$ cat config.mk
export PLATFORM = asap7
export DESIGN_NAME = llr_frame_loader
export DESIGN_NICKNAME = d
export VERILOG_FILES = /design/src/rtl/llr_frame_loader.sv
export SDC_FILE = /design/constraint.sdc
export NUM_CORES = 1
export LEC_CHECK = 0
export BUFFER_PORTS_ARGS = -buffer_cell BUFx2_ASAP7_75t_R
export CAP_MARGIN = 20
export CORE_UTILIZATION = 63
export CORNER = TC
export CTS_BUF_LIST = BUFx8_ASAP7_75t_R
export DETAILED_ROUTE_END_ITERATION = 10
export GPL_TIMING_DRIVEN = 1
export PLACE_DENSITY_LB_ADDON = 0.3
export SYNTH_ARGS = -nofsm -noshare
export SYNTH_HDL_FRONTEND = slang
export SYNTH_SLANG_ARGS = --single-unit
$ cat constraint.sdc
# times in ps, capacitances in fF
create_clock -name clk -period 955 [get_ports clk]
set_clock_uncertainty 20 [all_clocks]
set_input_delay 143.25 -clock clk [delete_from_list [all_inputs] [get_ports clk]]
set_output_delay 143.25 -clock clk [all_outputs]
set_load 3 [all_outputs]
$ cat src/rtl/llr_frame_loader.sv
// llr_frame_loader
// Front/back end for the min-sum LDPC decoder. Channel LLRs arrive one per
// beat on a valid/ready stream. Each beat is symmetrically saturated and
// written into a shadow buffer. When N beats have been collected, the frame
// is copied to the decoder-facing register and the decoder is held in reset
// for RST_CYCLES cycles. The loader then waits for the decoder's done code,
// or forces the frame done after TIMEOUT run cycles. The result is presented
// on a valid/ready output. While one frame decodes, the next can already fill
// the shadow buffer.
//
// Ports
//   clk, rst      clock; synchronous active-high reset
//   cfg_max_iter  iteration limit, latched at frame launch
//   in_valid/in_ready/in_llr            serial LLR input stream
//   dec_llrs      packed frame to the decoder (slot k at [(k+1)*WIDTH-1:k*WIDTH])
//   dec_rst       decoder reset (low only while the frame is running)
//   dec_max_iter  latched iteration limit
//   dec_done/dec_result/dec_iter        decoder status inputs
//   out_valid/out_ready                 result handshake
//   out_cw/out_status/out_iter          captured codeword, status, iterations
//                 (status 10 parity ok, 01 iteration limit, 11 timeout)
module llr_frame_loader #(
   parameter int WIDTH      = 20,
   parameter int N          = 6,
   parameter int RST_CYCLES = 2,
   parameter int TIMEOUT    = 256
) (
   input  logic                    clk,
   input  logic                    rst,
   input  logic [WIDTH-1:0]        cfg_max_iter,
   input  logic                    in_valid,
   output logic                    in_ready,
   input  logic signed [WIDTH-1:0] in_llr,
   output logic [N*WIDTH-1:0]      dec_llrs,
   output logic                    dec_rst,
   output logic [WIDTH-1:0]        dec_max_iter,
   input  logic [1:0]              dec_done,
   input  logic [N-1:0]            dec_result,
   input  logic [WIDTH-1:0]        dec_iter,
   output logic                    out_valid,
   input  logic                    out_ready,
   output logic [N-1:0]            out_cw,
   output logic [1:0]              out_status,
   output logic [WIDTH-1:0]        out_iter
);

   localparam int RUN_W    = $clog2(TIMEOUT) + 1;
   localparam int LAUNCH_W = $clog2(RST_CYCLES) + 1;
   localparam int IDX_W    = (N > 1) ? $clog2(N) : 1;

   typedef enum logic [1:0] {S_IDLE, S_LAUNCH, S_RUN, S_OUTPUT} state_t;

   // The most negative code has no positive counterpart; fold it in by one
   // so the LLR range is symmetric around zero.
   function automatic logic signed [WIDTH-1:0] sat_llr(input logic signed [WIDTH-1:0] x);
      logic signed [WIDTH-1:0] neg_min;
      neg_min = {1'b1, {(WIDTH-1){1'b0}}};
      if (x == neg_min) return {1'b1, {(WIDTH-2){1'b0}}, 1'b1};
      return x;
   endfunction

   state_t                      r_state, w_nstate;
   logic [N-1:0][WIDTH-1:0]     r_shadow;
   logic [IDX_W-1:0]            r_idx;
   logic                        r_shadow_full;
   logic [N*WIDTH-1:0]          r_dec_llrs;
   logic [WIDTH-1:0]            r_max_iter;
   logic [LAUNCH_W-1:0]         r_launch_cnt;
   logic [RUN_W-1:0]            r_run_cnt;
   logic                        r_out_valid;
   logic [N-1:0]                r_out_cw;
   logic [1:0]                  r_out_status;
   logic [WIDTH-1:0]            r_out_iter;

   logic                        w_accept;
   logic                        w_transfer;
   logic                        w_capture;
   logic                        w_handshake;
   logic [1:0]                  w_cap_status;
   logic                        w_dec_rst;

   assign w_accept     = in_valid && !r_shadow_full;
   assign in_ready     = !r_shadow_full;
   assign dec_llrs     = r_dec_llrs;
   assign dec_rst      = w_dec_rst;
   assign dec_max_iter = r_max_iter;
   assign out_valid    = r_out_valid;
   assign out_cw       = r_out_cw;
   assign out_status   = r_out_status;
   assign out_iter     = r_out_iter;

   always_ff @(posedge clk) begin
      if (rst) r_state <= S_IDLE;
      else     r_state <= w_nstate;
   end

   always_comb begin
      w_nstate     = r_state;
      w_transfer   = 1'b0;
      w_capture    = 1'b0;
      w_handshake  = 1'b0;
      w_cap_status = dec_done;
      w_dec_rst    = 1'b1;
      case (r_state)
         S_IDLE: begin
            if (r_shadow_full) begin
               w_transfer = 1'b1;
               w_nstate   = S_LAUNCH;
            end
         end
         S_LAUNCH: begin
            if (r_launch_cnt == LAUNCH_W'(RST_CYCLES - 1)) w_nstate = S_RUN;
         end
         S_RUN: begin
            w_dec_rst = 1'b0;
            // A real done code takes priority over the local timeout.
            if (dec_done != 2'b00) begin
               w_capture = 1'b1;
               w_nstate  = S_OUTPUT;
            end else if (r_run_cnt == RUN_W'(TIMEOUT - 1)) begin
               w_capture    = 1'b1;
               w_cap_status = 2'b11;
               w_nstate     = S_OUTPUT;
            end
         end
         S_OUTPUT: begin
            if (out_ready) begin
               w_handshake = 1'b1;
               // Go straight to the next launch when a frame is already waiting.
               if (r_shadow_full) begin
                  w_transfer = 1'b1;
                  w_nstate   = S_LAUNCH;
               end else begin
                  w_nstate = S_IDLE;
               end
            end
         end
         default: w_nstate = S_IDLE;
      endcase
   end

   // Input side: shadow buffer fill, independent of the decode state.
   always_ff @(posedge clk) begin
      if (rst) begin
         r_idx         <= '0;
         r_shadow_full <= 1'b0;
         r_shadow      <= '0;
      end else begin
         if (w_accept) begin
            r_shadow[r_idx] <= sat_llr(in_llr);
            if (r_idx == IDX_W'(N - 1)) begin
               r_idx         <= '0;
               r_shadow_full <= 1'b1;
            end else begin
               r_idx <= r_idx + 1'b1;
            end
         end else if (w_transfer) begin
            r_shadow_full <= 1'b0;
         end
      end
   end

   // Decode side: frame launch, counters and result capture.
   always_ff @(posedge clk) begin
      if (rst) begin
         r_dec_llrs   <= '0;
         r_max_iter   <= '0;
         r_launch_cnt <= '0;
         r_run_cnt    <= '0;
         r_out_valid  <= 1'b0;
         r_out_cw     <= '0;
         r_out_status <= 2'b00;
         r_out_iter   <= '0;
      end else begin
         if (w_transfer) begin
            r_dec_llrs <= r_shadow;
            r_max_iter <= cfg_max_iter;
         end
         r_launch_cnt <= (r_state == S_LAUNCH) ? r_launch_cnt + 1'b1 : '0;
         r_run_cnt    <= (r_state == S_RUN)    ? r_run_cnt + 1'b1    : '0;
         if (w_capture) begin
            r_out_valid  <= 1'b1;
            r_out_cw     <= dec_result;
            r_out_status <= w_cap_status;
            r_out_iter   <= dec_iter;
         end else if (w_handshake) begin
            r_out_valid <= 1'b0;
         end
      end
   end

endmodule
$ cat asap7_excerpts/config.mk
# Some lines of asap7/config.mk
# A value set with ?= is a default, which the design's own settings replace.
export DONT_USE_CELLS          = *x1p*_ASAP7* *xp*_ASAP7*
export DONT_USE_CELLS          += SDF* ICG*
export PLACE_DENSITY ?= 0.60
export MIN_ROUTING_LAYER       ?= M2
export MIN_CLK_ROUTING_LAYER   ?= M4
export MAX_ROUTING_LAYER       ?= M7
$ cat asap7_excerpts/tech.lef
# Some lines of asap7/lef/asap7_tech_1x_201209.lef
LAYER M2
  TYPE ROUTING ;
  DIRECTION HORIZONTAL ;
  WIDTH 0.018 ;
  PITCH 0.045 0.036 ;
END M2
LAYER M3
  TYPE ROUTING ;
  DIRECTION VERTICAL ;
  PITCH 0.036 ;
  WIDTH 0.018 ;
END M3
LAYER M4
  TYPE ROUTING ;
  DIRECTION HORIZONTAL ;
  PITCH 0.048 ;
  WIDTH 0.024 ;
END M4
LAYER M5
  TYPE ROUTING ;
  DIRECTION VERTICAL ;
  PITCH 0.048 ;
  WIDTH 0.024 ;
END M5
LAYER M6
  TYPE ROUTING ;
  DIRECTION HORIZONTAL ;
  PITCH 0.064 ;
  WIDTH 0.032 ;
END M6
LAYER M7
  TYPE ROUTING ;
  DIRECTION VERTICAL ;
  PITCH 0.064 ;
  WIDTH 0.032 ;
  TYPE ROUTING ;
  DIRECTION VERTICAL ;
END M7
# Some lines of asap7/lef/asap7sc7p5t_28_R_1x_220121a.lef
SITE asap7sc7p5t
  CLASS CORE ;
  SIZE 0.054 BY 0.270 ;
END asap7sc7p5t
$ cat asap7_excerpts/setRC.tcl
# Some lines of asap7/setRC.tcl
# kohm/um and fF/um, for estimates until the routed wires are extracted.
set_layer_rc -layer M2 -resistance 4.62311E-02 -capacitance 1.84542E-01
set_layer_rc -layer M3 -resistance 3.63251E-02 -capacitance 1.53955E-01
set_layer_rc -layer M4 -resistance 2.03083E-02 -capacitance 1.89434E-01
set_layer_rc -layer M5 -resistance 1.93005E-02 -capacitance 1.71593E-01
set_layer_rc -layer M6 -resistance 1.18619E-02 -capacitance 1.76146E-01
set_layer_rc -layer M7 -resistance 1.25311E-02 -capacitance 1.47030E-01
set_wire_rc -signal -resistance 3.23151E-02 -capacitance 1.73323E-01
set_wire_rc -clock -resistance 5.13971E-02 -capacitance 1.44549E-01
$ cat asap7_excerpts/cells.lib
/* Parts of the Liberty data used for synthesis and timing (excerpt, values as in the source).
   Cells: for some kinds of gate, the type with the most total area after synthesis (run 1). It also
   covers part of the worst setup path after layout (run 1). Delay tables are given for some arcs of
   that path, cut to the rows and columns near its slews and loads. Further tables are examples,
   with their first few index points only. All files have the units and conditions of the first.
   Other cells, attributes and tables are omitted. */
/* asap7/lib/NLDM/asap7sc7p5t_AO_RVT_TT_nldm_211120.lib.gz */
library (asap7sc7p5t_AO_RVT_TT_nldm_211120) {
  delay_model : table_lookup;
  capacitive_load_unit (1,ff);
  leakage_power_unit : "1pW";
  time_unit : "1ps";
  voltage_unit : "1V";
  nom_temperature : 25;
  nom_voltage : 0.7;
  operating_conditions (PVT_0P7V_25C) {
    process : 1;
    temperature : 25;
    voltage : 0.7;
  }
  cell (AOI211x1_ASAP7_75t_R) {
    area : 0.17496;
    leakage_power () {
      value : 89.8689;
    }
    pin (Y) {
      direction : output;
      function : "(!A1 * !B * !C) + (!A2 * !B * !C)";
    }
    pin (A1) {
      direction : input;
      capacitance : 0.821352;
    }
    pin (A2) {
      direction : input;
      capacitance : 0.905058;
    }
    pin (B) {
      direction : input;
      capacitance : 0.880672;
    }
    pin (C) {
      direction : input;
      capacitance : 0.96419;
    }
  }
}
/* asap7/lib/NLDM/asap7sc7p5t_INVBUF_RVT_TT_nldm_220122.lib.gz */
library (asap7sc7p5t_INVBUF_RVT_TT_nldm_211120) {
  lu_table_template (delay_template_7x7_x1) {
    variable_1 : input_net_transition;
    variable_2 : total_output_net_capacitance;
  }
  cell (BUFx2_ASAP7_75t_R) {
    area : 0.0729;
    leakage_power () {
      value : 136.426;
    }
    pin (Y) {
      direction : output;
      function : "A";
    }
    pin (A) {
      direction : input;
      capacitance : 0.534279;
    }
  }
  cell (BUFx3_ASAP7_75t_R) {
    area : 0.08748;
    pin (Y) {
      direction : output;
      function : "A";
      timing () {
        related_pin : "A";
        timing_sense : positive_unate;
        timing_type : combinational;
        cell_rise (delay_template_7x7_x1) {
          index_1 ("10, 20, 40");
          index_2 ("23.04, 46.08");
          values ( \
            "46.9681, 77.5072", \
            "50.1283, 80.6707", \
            "55.5787, 85.9752" \
          );
        }
      }
    }
    pin (A) {
      direction : input;
      capacitance : 0.62959;
    }
  }
  cell (INVx1_ASAP7_75t_R) {
    area : 0.04374;
    pin (Y) {
      direction : output;
      function : "!A";
      timing () {
        related_pin : "A";
        timing_sense : negative_unate;
        timing_type : combinational;
        cell_fall (delay_template_7x7_x1) {
          index_1 ("20, 40, 80, 160");
          index_2 ("5.76, 11.52, 23.04");
          values ( \
            "27.697, 46.399, 83.5346", \
            "35.049, 53.655, 90.7296", \
            "47.1425, 68.0362, 105.158", \
            "63.7283, 92.1292, 134.491" \
          );
        }
      }
    }
    pin (A) {
      direction : input;
      capacitance : 0.619928;
    }
  }
}
/* asap7/lib/NLDM/asap7sc7p5t_OA_RVT_TT_nldm_211120.lib.gz */
library (asap7sc7p5t_OA_RVT_TT_nldm_211120) {
  cell (OA211x2_ASAP7_75t_R) {
    area : 0.11664;
    leakage_power () {
      value : 158.446;
    }
    pin (Y) {
      direction : output;
      function : "(A1 * B * C) + (A2 * B * C)";
    }
    pin (A1) {
      direction : input;
      capacitance : 0.488092;
    }
    pin (A2) {
      direction : input;
      capacitance : 0.516908;
    }
    pin (B) {
      direction : input;
      capacitance : 0.393812;
    }
    pin (C) {
      direction : input;
      capacitance : 0.404454;
    }
  }
}
/* asap7/lib/NLDM/asap7sc7p5t_SEQ_RVT_TT_nldm_220123.lib */
library (asap7sc7p5t_SEQ_RVT_TT_nldm_220123) {
  lu_table_template (delay_template_7x7) {
    variable_1 : input_net_transition;
    variable_2 : total_output_net_capacitance;
  }
  power_lut_template (passive_power_template_7x1) {
    variable_1 : input_transition_time;
  }
  cell (DFFHQNx1_ASAP7_75t_R) {
    area : 0.2916;
    leakage_power () {
      value : 229.737;
    }
    pin (QN) {
      direction : output;
      function : "IQN";
      timing () {
        related_pin : "CLK";
        timing_sense : non_unate;
        timing_type : rising_edge;
        cell_rise (delay_template_7x7) {
          index_1 ("10, 20");
          index_2 ("2.88, 5.76");
          values ( \
            "61.4278, 74.7336", \
            "64.6866, 77.9935" \
          );
        }
      }
    }
    pin (CLK) {
      direction : input;
      capacitance : 0.474736;
      internal_power () {
        when : "(!D * !QN)";
        fall_power (passive_power_template_7x1) {
          index_1 ("5, 10");
          values ( \
            "0.573837, 0.570405" \
          );
        }
      }
    }
    pin (D) {
      direction : input;
      capacitance : 0.558822;
    }
    ff (IQN,IQNN) {
      clocked_on : "CLK";
      next_state : "!D";
    }
  }
}
/* asap7/lib/NLDM/asap7sc7p5t_SIMPLE_RVT_TT_nldm_211120.lib.gz */
library (asap7sc7p5t_SIMPLE_RVT_TT_nldm_211120) {
  lu_table_template (delay_template_7x7_x1) {
    variable_1 : input_net_transition;
    variable_2 : total_output_net_capacitance;
  }
  cell (NAND2x1_ASAP7_75t_R) {
    area : 0.08748;
    leakage_power () {
      value : 91.2355;
    }
    pin (Y) {
      direction : output;
      function : "(!A) + (!B)";
      timing () {
        related_pin : "A";
        timing_sense : negative_unate;
        timing_type : combinational;
        cell_rise (delay_template_7x7_x1) {
          index_1 ("20, 40, 80");
          index_2 ("0.72, 1.44");
          values ( \
            "15.7507, 18.7545", \
            "21.3315, 25.3203", \
            "29.1912, 34.8475" \
          );
        }
      }
    }
    pin (A) {
      direction : input;
      capacitance : 0.990183;
    }
    pin (B) {
      direction : input;
      capacitance : 0.990331;
    }
  }
}
# --- Word level (Yosys, flattened, before mapping) ---
# Index checks and enable logic that the tools add are counted.
classes:
  addsub: 3
  n_lt_le_gt_ge: 2
  n_eq_ne: 12
  muxes: 35
  bitwise_logic: 2
  reduce_logical: 11
ops:
  columns: ["operator", "count"]
  rows:
  - ["$bwmux W120", 1]
  - ["$mux W20", 5]
  - ["$demux W20 S3", 1]
  - ["$eq A20 B20 Y1 const B", 1]
  - ["$mux W1", 17]
  - ["$mux W2", 8]
  - ["$add A9 B1 Y9 const B", 1]
  - ["$eq A9 B8 Y1 const B", 1]
  - ["$pmux W2 S4", 1]
  - ["$ne A2 B2 Y1 const B", 3]
  - ["$reduce_bool A2 Y1", 3]
  - ["$eq A2 B1 Y1 const B", 2]
  - ["$eq A2 B2 Y1 const B", 2]
  - ["$lt A3 B4 Y1 const B", 1]
  - ["$reduce_and A4 Y1", 1]
  - ["$reduce_or A2 Y1", 2]
  - ["$add A3 B1 Y3 const B", 1]
  - ["$eq A3 B3 Y1 const B", 1]
  - ["$ge A3 B1 Y1 const B", 1]
  - ["$mux W3", 1]
  - ["$ne A3 B3 Y1 const B", 1]
  - ["$add A2 B1 Y2 const B", 1]
  - ["$logic_and A1 B1 Y1", 2]
  - ["$logic_not A2 Y1", 1]
  - ["5 further kinds", 6]
totals:
  reg_bits: 306
  out_inout_bits: 171

# --- Depth between registers and ports, before layout ---
# Gate-level depths: netlist (run 1).
depth:
  depth_word: 8
  mapped_depth: 8
  mapped_depth_nobuf: 4

# --- Least setup slack after synthesis (run 1) ---
# Ideal clock, no wire load.
synth_timing:
  path_type: "in2reg"
  start: "input out_ready"
  end: "register r_dec_llrs[19] (netlist: dec_llrs[19])"
  arrival_ps: 300.4
  required_ps: 914.6
  setup_slack_ps: 614.3
  stages: 6
  path_cell_list: "AND3x1 -> BUFx2 -> OAI21x1 -> BUFx2 -> BUFx2 -> AOI211x1"
synth_between:
  elab_chain_cells: 2
synth_rtl:
  columns: ["item", "line", "text"]
  rows:
  - ["start: declaration", "41", "input logic out_ready,"]
  - ["$mux W1", "127", "if (out_ready) begin"]
  - ["$pmux W1 S2", "104", "case (r_state)"]
  - ["end signal: assignment", "176", "r_dec_llrs <= r_shadow;"]
  - ["end: declaration", "66", "logic [N*WIDTH-1:0] r_dec_llrs;"]
# No other way between the ends.
# A chain may end at the register's enable or synchronous reset.

# --- Worst setup path in the final report (run 1) ---
layout_timing:
  start: "register r_state[1]"
  end: "output dec_rst"
layout_between:
  elab_chain_cells: 2
layout_rtl:
  columns: ["item", "line", "text"]
  rows:
  - ["start: declaration", "62", "state_t r_state, w_nstate;"]
  - ["start signal: assignment", "94", "else r_state <= w_nstate;"]
  - ["$eq A2 B2 Y1", "104", null]
  - ["$mux W1", "104", null]
  - ["end: declaration", "35", "output logic dec_rst,"]
# No other way between the ends.

# --- The excerpt's cells in the synthesized netlist (run 1) ---
synth_cells_by_type:
  columns: ["cell", "count", "area_um2"]
  rows:
  - ["DFFHQNx1", 306, 89.230]
  - ["OA211x2", 261, 30.443]
  - ["AOI211x1", 140, 24.494]
  - ["NAND2x1", 130, 11.372]
  - ["BUFx2", 122, 8.894]
  - ["INVx1", 202, 8.835]
  - ["BUFx3", 2, 0.175]
  - ["other types (22)", 121, 15.149]
  - ["total", 1284, 188.592]

# --- Cell delays on the worst setup path of the routed design (run 1) ---
# With extracted wires. A load is pins plus wire; the timer also models wire resistance, so a delay can differ from the table's value at that load.
layout_path_start:
  path_type: "reg2out"
  launch_clock_arrival_ps: 78.5
layout_path_arcs:
  columns: ["cell", "arc", "edges", "input_wire_delay_ps", "input_transition_ps", "fanout", "output_load_fF", "arc_delay_ps"]
  rows:
  - ["DFFHQNx1", "CLK->QN", "rise->rise", 0.0, 15.3, 5, 3.42, 65.6]
  - ["INVx1", "A->Y", "rise->fall", 0.2, 42.3, 8, 6.06, 36.4]
  - ["NAND2x1", "A->Y", "fall->rise", 0.6, 49.2, 1, 0.65, 22.7]
  - ["BUFx3", "A->Y", "rise->rise", 0.0, 22.0, 31, 34.16, 62.2]
  - ["BUFx2", "A->Y", "rise->rise", 4.4, 113.0, 1, 3.18, 43.1]
layout_capture:
  arrival_ps: 314.0
  required_ps: 791.8
  setup_slack_ps: 477.8

==> results.sh, run 1 <==
export IMPL_routed_wl_um=3960
export IMPL_gp_congestion=0.550
export IMPL_netlist_top_cells_area="DFFHQNx1 (47%), OA211x2 (16%), AOI211x1 (13%)"
export IMPL_status="finished clean"
export IMPL_dieArea_um2=373
export IMPL_crit_family="buffers and inverters"
export IMPL_p_switching_mw=0.161
export IMPL_clk_pin_slew_ps=15
export IMPL_setup_tns_ps=0
export IMPL_ant_nets=0
export IMPL_hpwl_um=2350
export IMPL_ios=243
export IMPL_hold_path_class="flop to flop"
export IMPL_grt_util_all_layers=0.127
export IMPL_crit_cells=4
export IMPL_synth_top_area_frac=0.473
export IMPL_crit_path_end="dec_rst"
export IMPL_ir_drop_uv=1560
export IMPL_period_needed_ps=477
export IMPL_avgSynthCellArea_um2=0.147
export IMPL_fin_util=0.721
export IMPL_ff2ff_path_depth=4
export IMPL_timing_hold_ws_ps=37.8
export IMPL_cp_buffers_inverters=3
export IMPL_grt_max_degree=143
export IMPL_post_cts_setup_buffers=0
export IMPL_io_buffers=242
export IMPL_die_y_um=19.3
export IMPL_syn_area_um2=189
export IMPL_finalNetCount=1524
export IMPL_clock_latency_ps=81
export IMPL_cp_required_ps=792
export IMPL_die_w_um=19.3
export IMPL_drc_errors=0
export IMPL_cts_resized=0
export IMPL_cp_end_kind="primary output"
export IMPL_combPwrFrac=0.054
export IMPL_area_delta_synth_final_pct=12.0
export IMPL_critPathSlowestCell="DFFHQNx1"
export IMPL_holdBufCountCts=0
export IMPL_fillers=1380
export IMPL_cap_violations=0
export IMPL_relSlewSlack=0.186
export IMPL_grt_pass1_vias=11626
export IMPL_clkPwrFrac=0.410
export IMPL_setup_violations=0
export IMPL_cp_start_kind="flop"
export IMPL_ys_types=29
export IMPL_drt_iter0_drc=408
export IMPL_cts_tree="done"
export IMPL_antenna_cells=0
export IMPL_cts_made_buffers=36
export IMPL_cts_sinks=306
export IMPL_critPathKind="flop to primary output"
export IMPL_synth_cells=1284
export IMPL_clk_path_buf_depth=3
export IMPL_seqPwrFrac=0.536
export IMPL_internal_power_mw=0.577
export IMPL_hold_violations=0
export IMPL_ys_warn_count=1
export IMPL_rr_startpoint="r_state[0]$_SDFFE_PP0P_"
export IMPL_r2r_end="dec_llrs[58]$_SDFFE_PP0P_"
export IMPL_cts_root_buffer="BUFx8"
export IMPL_syn_num_nets=1356
export IMPL_m4_length_um=507
export IMPL_grt_pass1_wl_um=6090
export IMPL_drv_slew=0
export IMPL_fmax_ghz=2.10
export IMPL_dr_pass1_iters=4
export IMPL_power_density_nw_per_um2=3500
export IMPL_rsz0062_at_grt="false"
export IMPL_fin_ws_ps=478
export IMPL_arrival_ps=314
export IMPL_start_util=0.644
export IMPL_fp_row_count=63
export IMPL_reg2reg_slack_ps=512
export IMPL_cp_startpoint="r_state[1]$_SDFFE_PP0P_"
export IMPL_tightest_slew_ps=260
export IMPL_yosysTopAreaCell="DFFHQNx1"
export IMPL_grt_overflow=0
export IMPL_drive_above_1_share=0.399
export IMPL_cts_max_level=2
export IMPL_synth_seq_cells=306
export IMPL_leakage_nw=198
export IMPL_vias_per_cell=7.99
export IMPL_m2_length_um=1410
export IMPL_min_period_over_period=0.500
export IMPL_path_max_fanout=31
export IMPL_max_stage_delay_ps=66
export IMPL_yosysSeqAreaShare=0.473
export IMPL_m3_length_um=1870
export IMPL_coreArea_um2=293
export IMPL_num_vias=12809
export IMPL_crit_path_cell_trace="INVx1, NAND2x1, BUFx3, BUFx2"
export IMPL_drt_wirelength_per_cell_um=2.47
export IMPL_dp_slack_ps=442
export IMPL_swShare=0.218
-- flip-flops by register name (all words and copies together), names as in the netlist --
signal	flops
out_iter	20
out_valid	1
r_shadow_full	1
dec_max_iter	20
dec_llrs	120
r_launch_cnt	2
out_status	2
r_shadow	120
out_cw	6
r_idx	3
r_state	2
r_run_cnt	9
-- worst reg2reg max path: cells and delay by family, from the launching register on --
family / cells / stage delay, ps
buf+inv: 1 / 107
flops: 1 / 80
simple gates: 1 / 110
compound gates: 2 / 111
-- synth_stat cells --
cell and count:
AND2x2 5, AND3x1 11, AND4x1 1, AO21x1 4, AO22x1 1, AO33x2 1
AOI211x1 140, AOI21x1 4, AOI221x1 27, BUFx12f 2, BUFx2 122, BUFx3 2
BUFx6f 1, DFFHQNx1 306, INVx1 202, NAND2x1 130, NAND2x2 1, NAND3x1 1
NOR2x1 31, OA211x2 261, OA21x2 2, OAI21x1 3, OR2x2 3, OR3x1 7
OR4x1 9, OR5x1 2, OR5x2 1, XNOR2x2 2, XOR2x2 2
-- layout make-up --
class                      count  area [µm²]  share of cell area
tap                          126        3.67              0.0174
clock buffer                  47        8.22              0.0389
multi-input combinational    649        80.8               0.383
sequential                   306        89.2               0.423
clock inverter                16       0.846             0.00400
timing repair buffer         257        19.5              0.0923
inverter                     202        8.89              0.0421
-- kinds of logic (layout without fill, tap and decap cells) --
kind of cell | Yosys count | count (layout) | share of synthesized area
DFF | 306 | 306 | 0.473
AOI/OAI and AO/OA | 443 | 443 | 0.329
buffers and inverters | 329 | 522 | 0.0985
and+or+nand+nor | 202 | 202 | 0.0957
xor gates and xnor gates | 4 | 4 | 0.00340
-- metal layers --
metal	share of wire	track usage	vias up
M2	0.36	0.303	6872
M5	0.044	0.0353	0
M4	0.13	0.0376	208
M3	0.47	0.245	897
M1	-	-	4832
M6	0	0	0
M7	0	0	-
-- cells in the final DEF (no fill, tap or decap), drive strengths merged, types with 3 or more instances in the layout --
cell    instances
BUF           304
AOI21           4
NAND2         131
AOI221         27
OR5             3
OR4             9
AND3           11
AND2            5
OAI21           3
INV           218
OR3             7
OR2             3
AOI211        140
AO21            4
OA211         261
DFFHQN        306
NOR2           31
-- power by group through the flow --
| stage | clock network, mW | registers, mW | logic [mW] |
|---|---|---|---|
| finish | 0.303 | 0.396 | 0.0399 |
| global route | 0.316 | 0.395 | 0.0415 |
| CTS | 0.304 | 0.396 | 0.0390 |
| detailed placement | 0 | 0.408 | 0.0388 |
| global placement | 0 | 0.408 | 0.0384 |
| floorplan | 0 | 0.407 | 0.0287 |
-- worst min path at each step --
| stage | start | to | slack [ps] | cells past startpoint |
|---|---|---|---|---|
| after floorplan | out_status[0]$_SDFFE_PP0P_ | out_status[0]$_SDFFE_PP0P_ | 36 | 1 |
| after global placement | out_status[0]$_SDFFE_PP0P_ | out_status[0]$_SDFFE_PP0P_ | 38 | 1 |
| after detailed placement | dec_llrs[109]$_SDFFE_PP0P_ | dec_llrs[109]$_SDFFE_PP0P_ | 38 | 1 |
| after CTS | out_status[0]$_SDFFE_PP0P_ | out_status[0]$_SDFFE_PP0P_ | 38 | 1 |
| after global routing | out_status[0]$_SDFFE_PP0P_ | out_status[0]$_SDFFE_PP0P_ | 38 | 1 |
| final | out_status[0]$_SDFFE_PP0P_ | out_status[0]$_SDFFE_PP0P_ | 38 | 1 |
-- through the flow --
stage	total power [mW]	instance area (µm²)	instances
detailed placement	0.447	202	1539
CTS	0.738	211	1602
global route	0.753	211	1603
finish	0.738	211	1603
floorplan	0.436	189	1284
global placement	0.446	202	1539
(Power assumes the default switching activity.)
==> run 2, diff against run 1 <==
--- a/config.mk
+++ b/config.mk
@@ -7,7 +7,7 @@
 export LEC_CHECK = 0
 export BUFFER_PORTS_ARGS = -buffer_cell BUFx2_ASAP7_75t_R
 export CAP_MARGIN = 20
-export CORE_UTILIZATION = 63
+export CORE_UTILIZATION = 59
 export CORNER = TC
 export CTS_BUF_LIST = BUFx8_ASAP7_75t_R
 export DETAILED_ROUTE_END_ITERATION = 10
==> constraint.sdc (replaced) <==
# times in ps, capacitances in fF
create_clock -name clk -period 500 [get_ports clk]
set_clock_uncertainty 20 [all_clocks]
set_input_delay 75 -clock clk [delete_from_list [all_inputs] [get_ports clk]]
set_output_delay 75 -clock clk [all_outputs]
set_load 3 [all_outputs]
==> results.sh, run 2 (synthesis gave the netlist of run 1 again) <==
export IMPL_dieArea_um2=395
export IMPL_setup_violations=0
export IMPL_area_delta_synth_final_pct=11.7
export IMPL_dr_pass1_iters=4
export IMPL_vias_per_cell=7.99
export IMPL_grt_max_degree=143
export IMPL_cp_startpoint="r_state[1]$_SDFFE_PP0P_"
export IMPL_power_density_nw_per_um2=6530
export IMPL_fp_row_count=65
export IMPL_leakage_nw=198
export IMPL_drt_wirelength_per_cell_um=2.47
export IMPL_relSlewSlack=0.0605
export IMPL_drive_above_1_share=0.399
export IMPL_gp_congestion=0.550
export IMPL_min_period_over_period=0.746
export IMPL_cp_start_kind="flop"
export IMPL_ios=243
export IMPL_grt_pass1_wl_um=6100
export IMPL_drc_errors=0
export IMPL_grt_pass1_vias=11658
export IMPL_hold_path_class="primary input to flop"
export IMPL_path_max_fanout=142
export IMPL_tightest_slew_ps=301
export IMPL_critPathKind="flop to flop"
export IMPL_drv_slew=0
export IMPL_period_needed_ps=373
export IMPL_rr_startpoint="r_state[1]$_SDFFE_PP0P_"
export IMPL_status="finished clean"
export IMPL_fmax_ghz=2.68
export IMPL_antenna_cells=0
export IMPL_fin_ws_ps=127
export IMPL_clock_latency_ps=82
export IMPL_coreArea_um2=313
export IMPL_hold_start="dec_iter[13]"
export IMPL_routed_wl_um=3960
export IMPL_drt_iter0_drc=365
export IMPL_grt_overflow=0
export IMPL_fin_util=0.673
export IMPL_setup_tns_ps=0
export IMPL_ir_drop_uv=2280
export IMPL_ant_nets=0
export IMPL_dp_slack_ps=142
export IMPL_arrival_ps=420
export IMPL_rsz0062_at_grt="false"
export IMPL_hold_violations=0
export IMPL_clk_pin_slew_ps=16
export IMPL_timing_hold_ws_ps=1.55
export IMPL_grt_util_all_layers=0.119
export IMPL_hpwl_um=2390
export IMPL_start_util=0.603
export IMPL_cp_end_kind="flop"
export IMPL_cts_resized=0
export IMPL_layout_common_cells="DFFHQNx1 (306), OA211x2 (261), BUFx2 (243)"
export IMPL_mostFrequentLayoutCell="DFFHQNx1"
export IMPL_cp_required_ps=547
export IMPL_num_vias=12800
export IMPL_fillers=1532
export IMPL_cts_max_level=2
export IMPL_die_y_um=19.9
export IMPL_cap_violations=0
export IMPL_io_buffers=242
export IMPL_cts_tree="done"
export IMPL_clk_path_buf_depth=3
export IMPL_finalNetCount=1527
export IMPL_cts_made_buffers=36
export IMPL_die_w_um=19.9
export IMPL_cts_sinks=306
export IMPL_cts_root_buffer="BUFx8"
==> run 2: changes by cell type in the layout (fill, tap and decap cells not counted), moves of 2 or more <==
cell,before,now
BUFx6f,3,5
INVx1,211,209
BUFx10,0,2
BUFx3,12,10
BUFx2,241,243
BUFx8,47,43
==> run 2: repair_timing <==
item | in CTS | in global routing
endpoints found under the hold margin | 2 | 0
hold buffers | 2 | 0
setup buffers | 0 | 0
==> run 2: final timing paths <==
path	end	slack [ps]	cells past startpoint
setup / recovery	dec_llrs[89]$_SDFFE_PP0P_	127	5
hold / removal	out_iter[13]$_SDFFE_PP0P_	2	3
setup reg to reg	dec_llrs[89]$_SDFFE_PP0P_	127	5
hold reg to reg	dec_max_iter[18]$_SDFFE_PP0P_	38	1
==> run 2: area by class of cell <==
| class | instances | area, µm² | area share |
|---|---|---|---|
| Multi-Input combinational cell | 649 | 80.8 | 0.384 |
| Clock inverter | 13 | 0.656 | 0.00312 |
| Timing Repair Buffer | 260 | 19.7 | 0.0937 |
| Sequential cell | 306 | 89.2 | 0.424 |
| Inverter | 202 | 8.89 | 0.0422 |
| Tap cell | 130 | 3.79 | 0.0180 |
| Clock buffer | 43 | 7.52 | 0.0357 |
==> run 2: worst max-delay path, stage by stage (launching register included) <==
cell,delay [ps]
DFFHQNx1,63
INVx1,41
AND3x1,43
BUFx6f,72
OA211x2,58
AOI211x1,13
==> run 2: through the flow <==
step	area [µm²]	instances	power, mW
4_1_cts	211	1603	1.38
5_1_grt	211	1603	1.40
6_report	211	1603	1.38
3_5_place_dp	202	1545	0.853
2_1_floorplan	189	1284	0.832
3_3_place_gp	202	1545	0.853
==> run 2: per-layer routing <==
layer,wire length [µm],part of all wire,GRT usage,up-vias
M1,-,-,-,4831
M4,446,0.11,0.0353,208
M7,0,0,0,-
M6,0,0,0,0
M3,1860,0.47,0.233,858
M5,191,0.048,0.0341,0
M2,1460,0.37,0.278,6903
==> run 2: power breakdown <==
group / switching, mW / leakage (nW) / internal [mW]
Combinational: 0.0444 / 120 / 0.0305
Clock: 0.248 / 10.8 / 0.296
Sequential: 0.00878 / 67.2 / 0.747
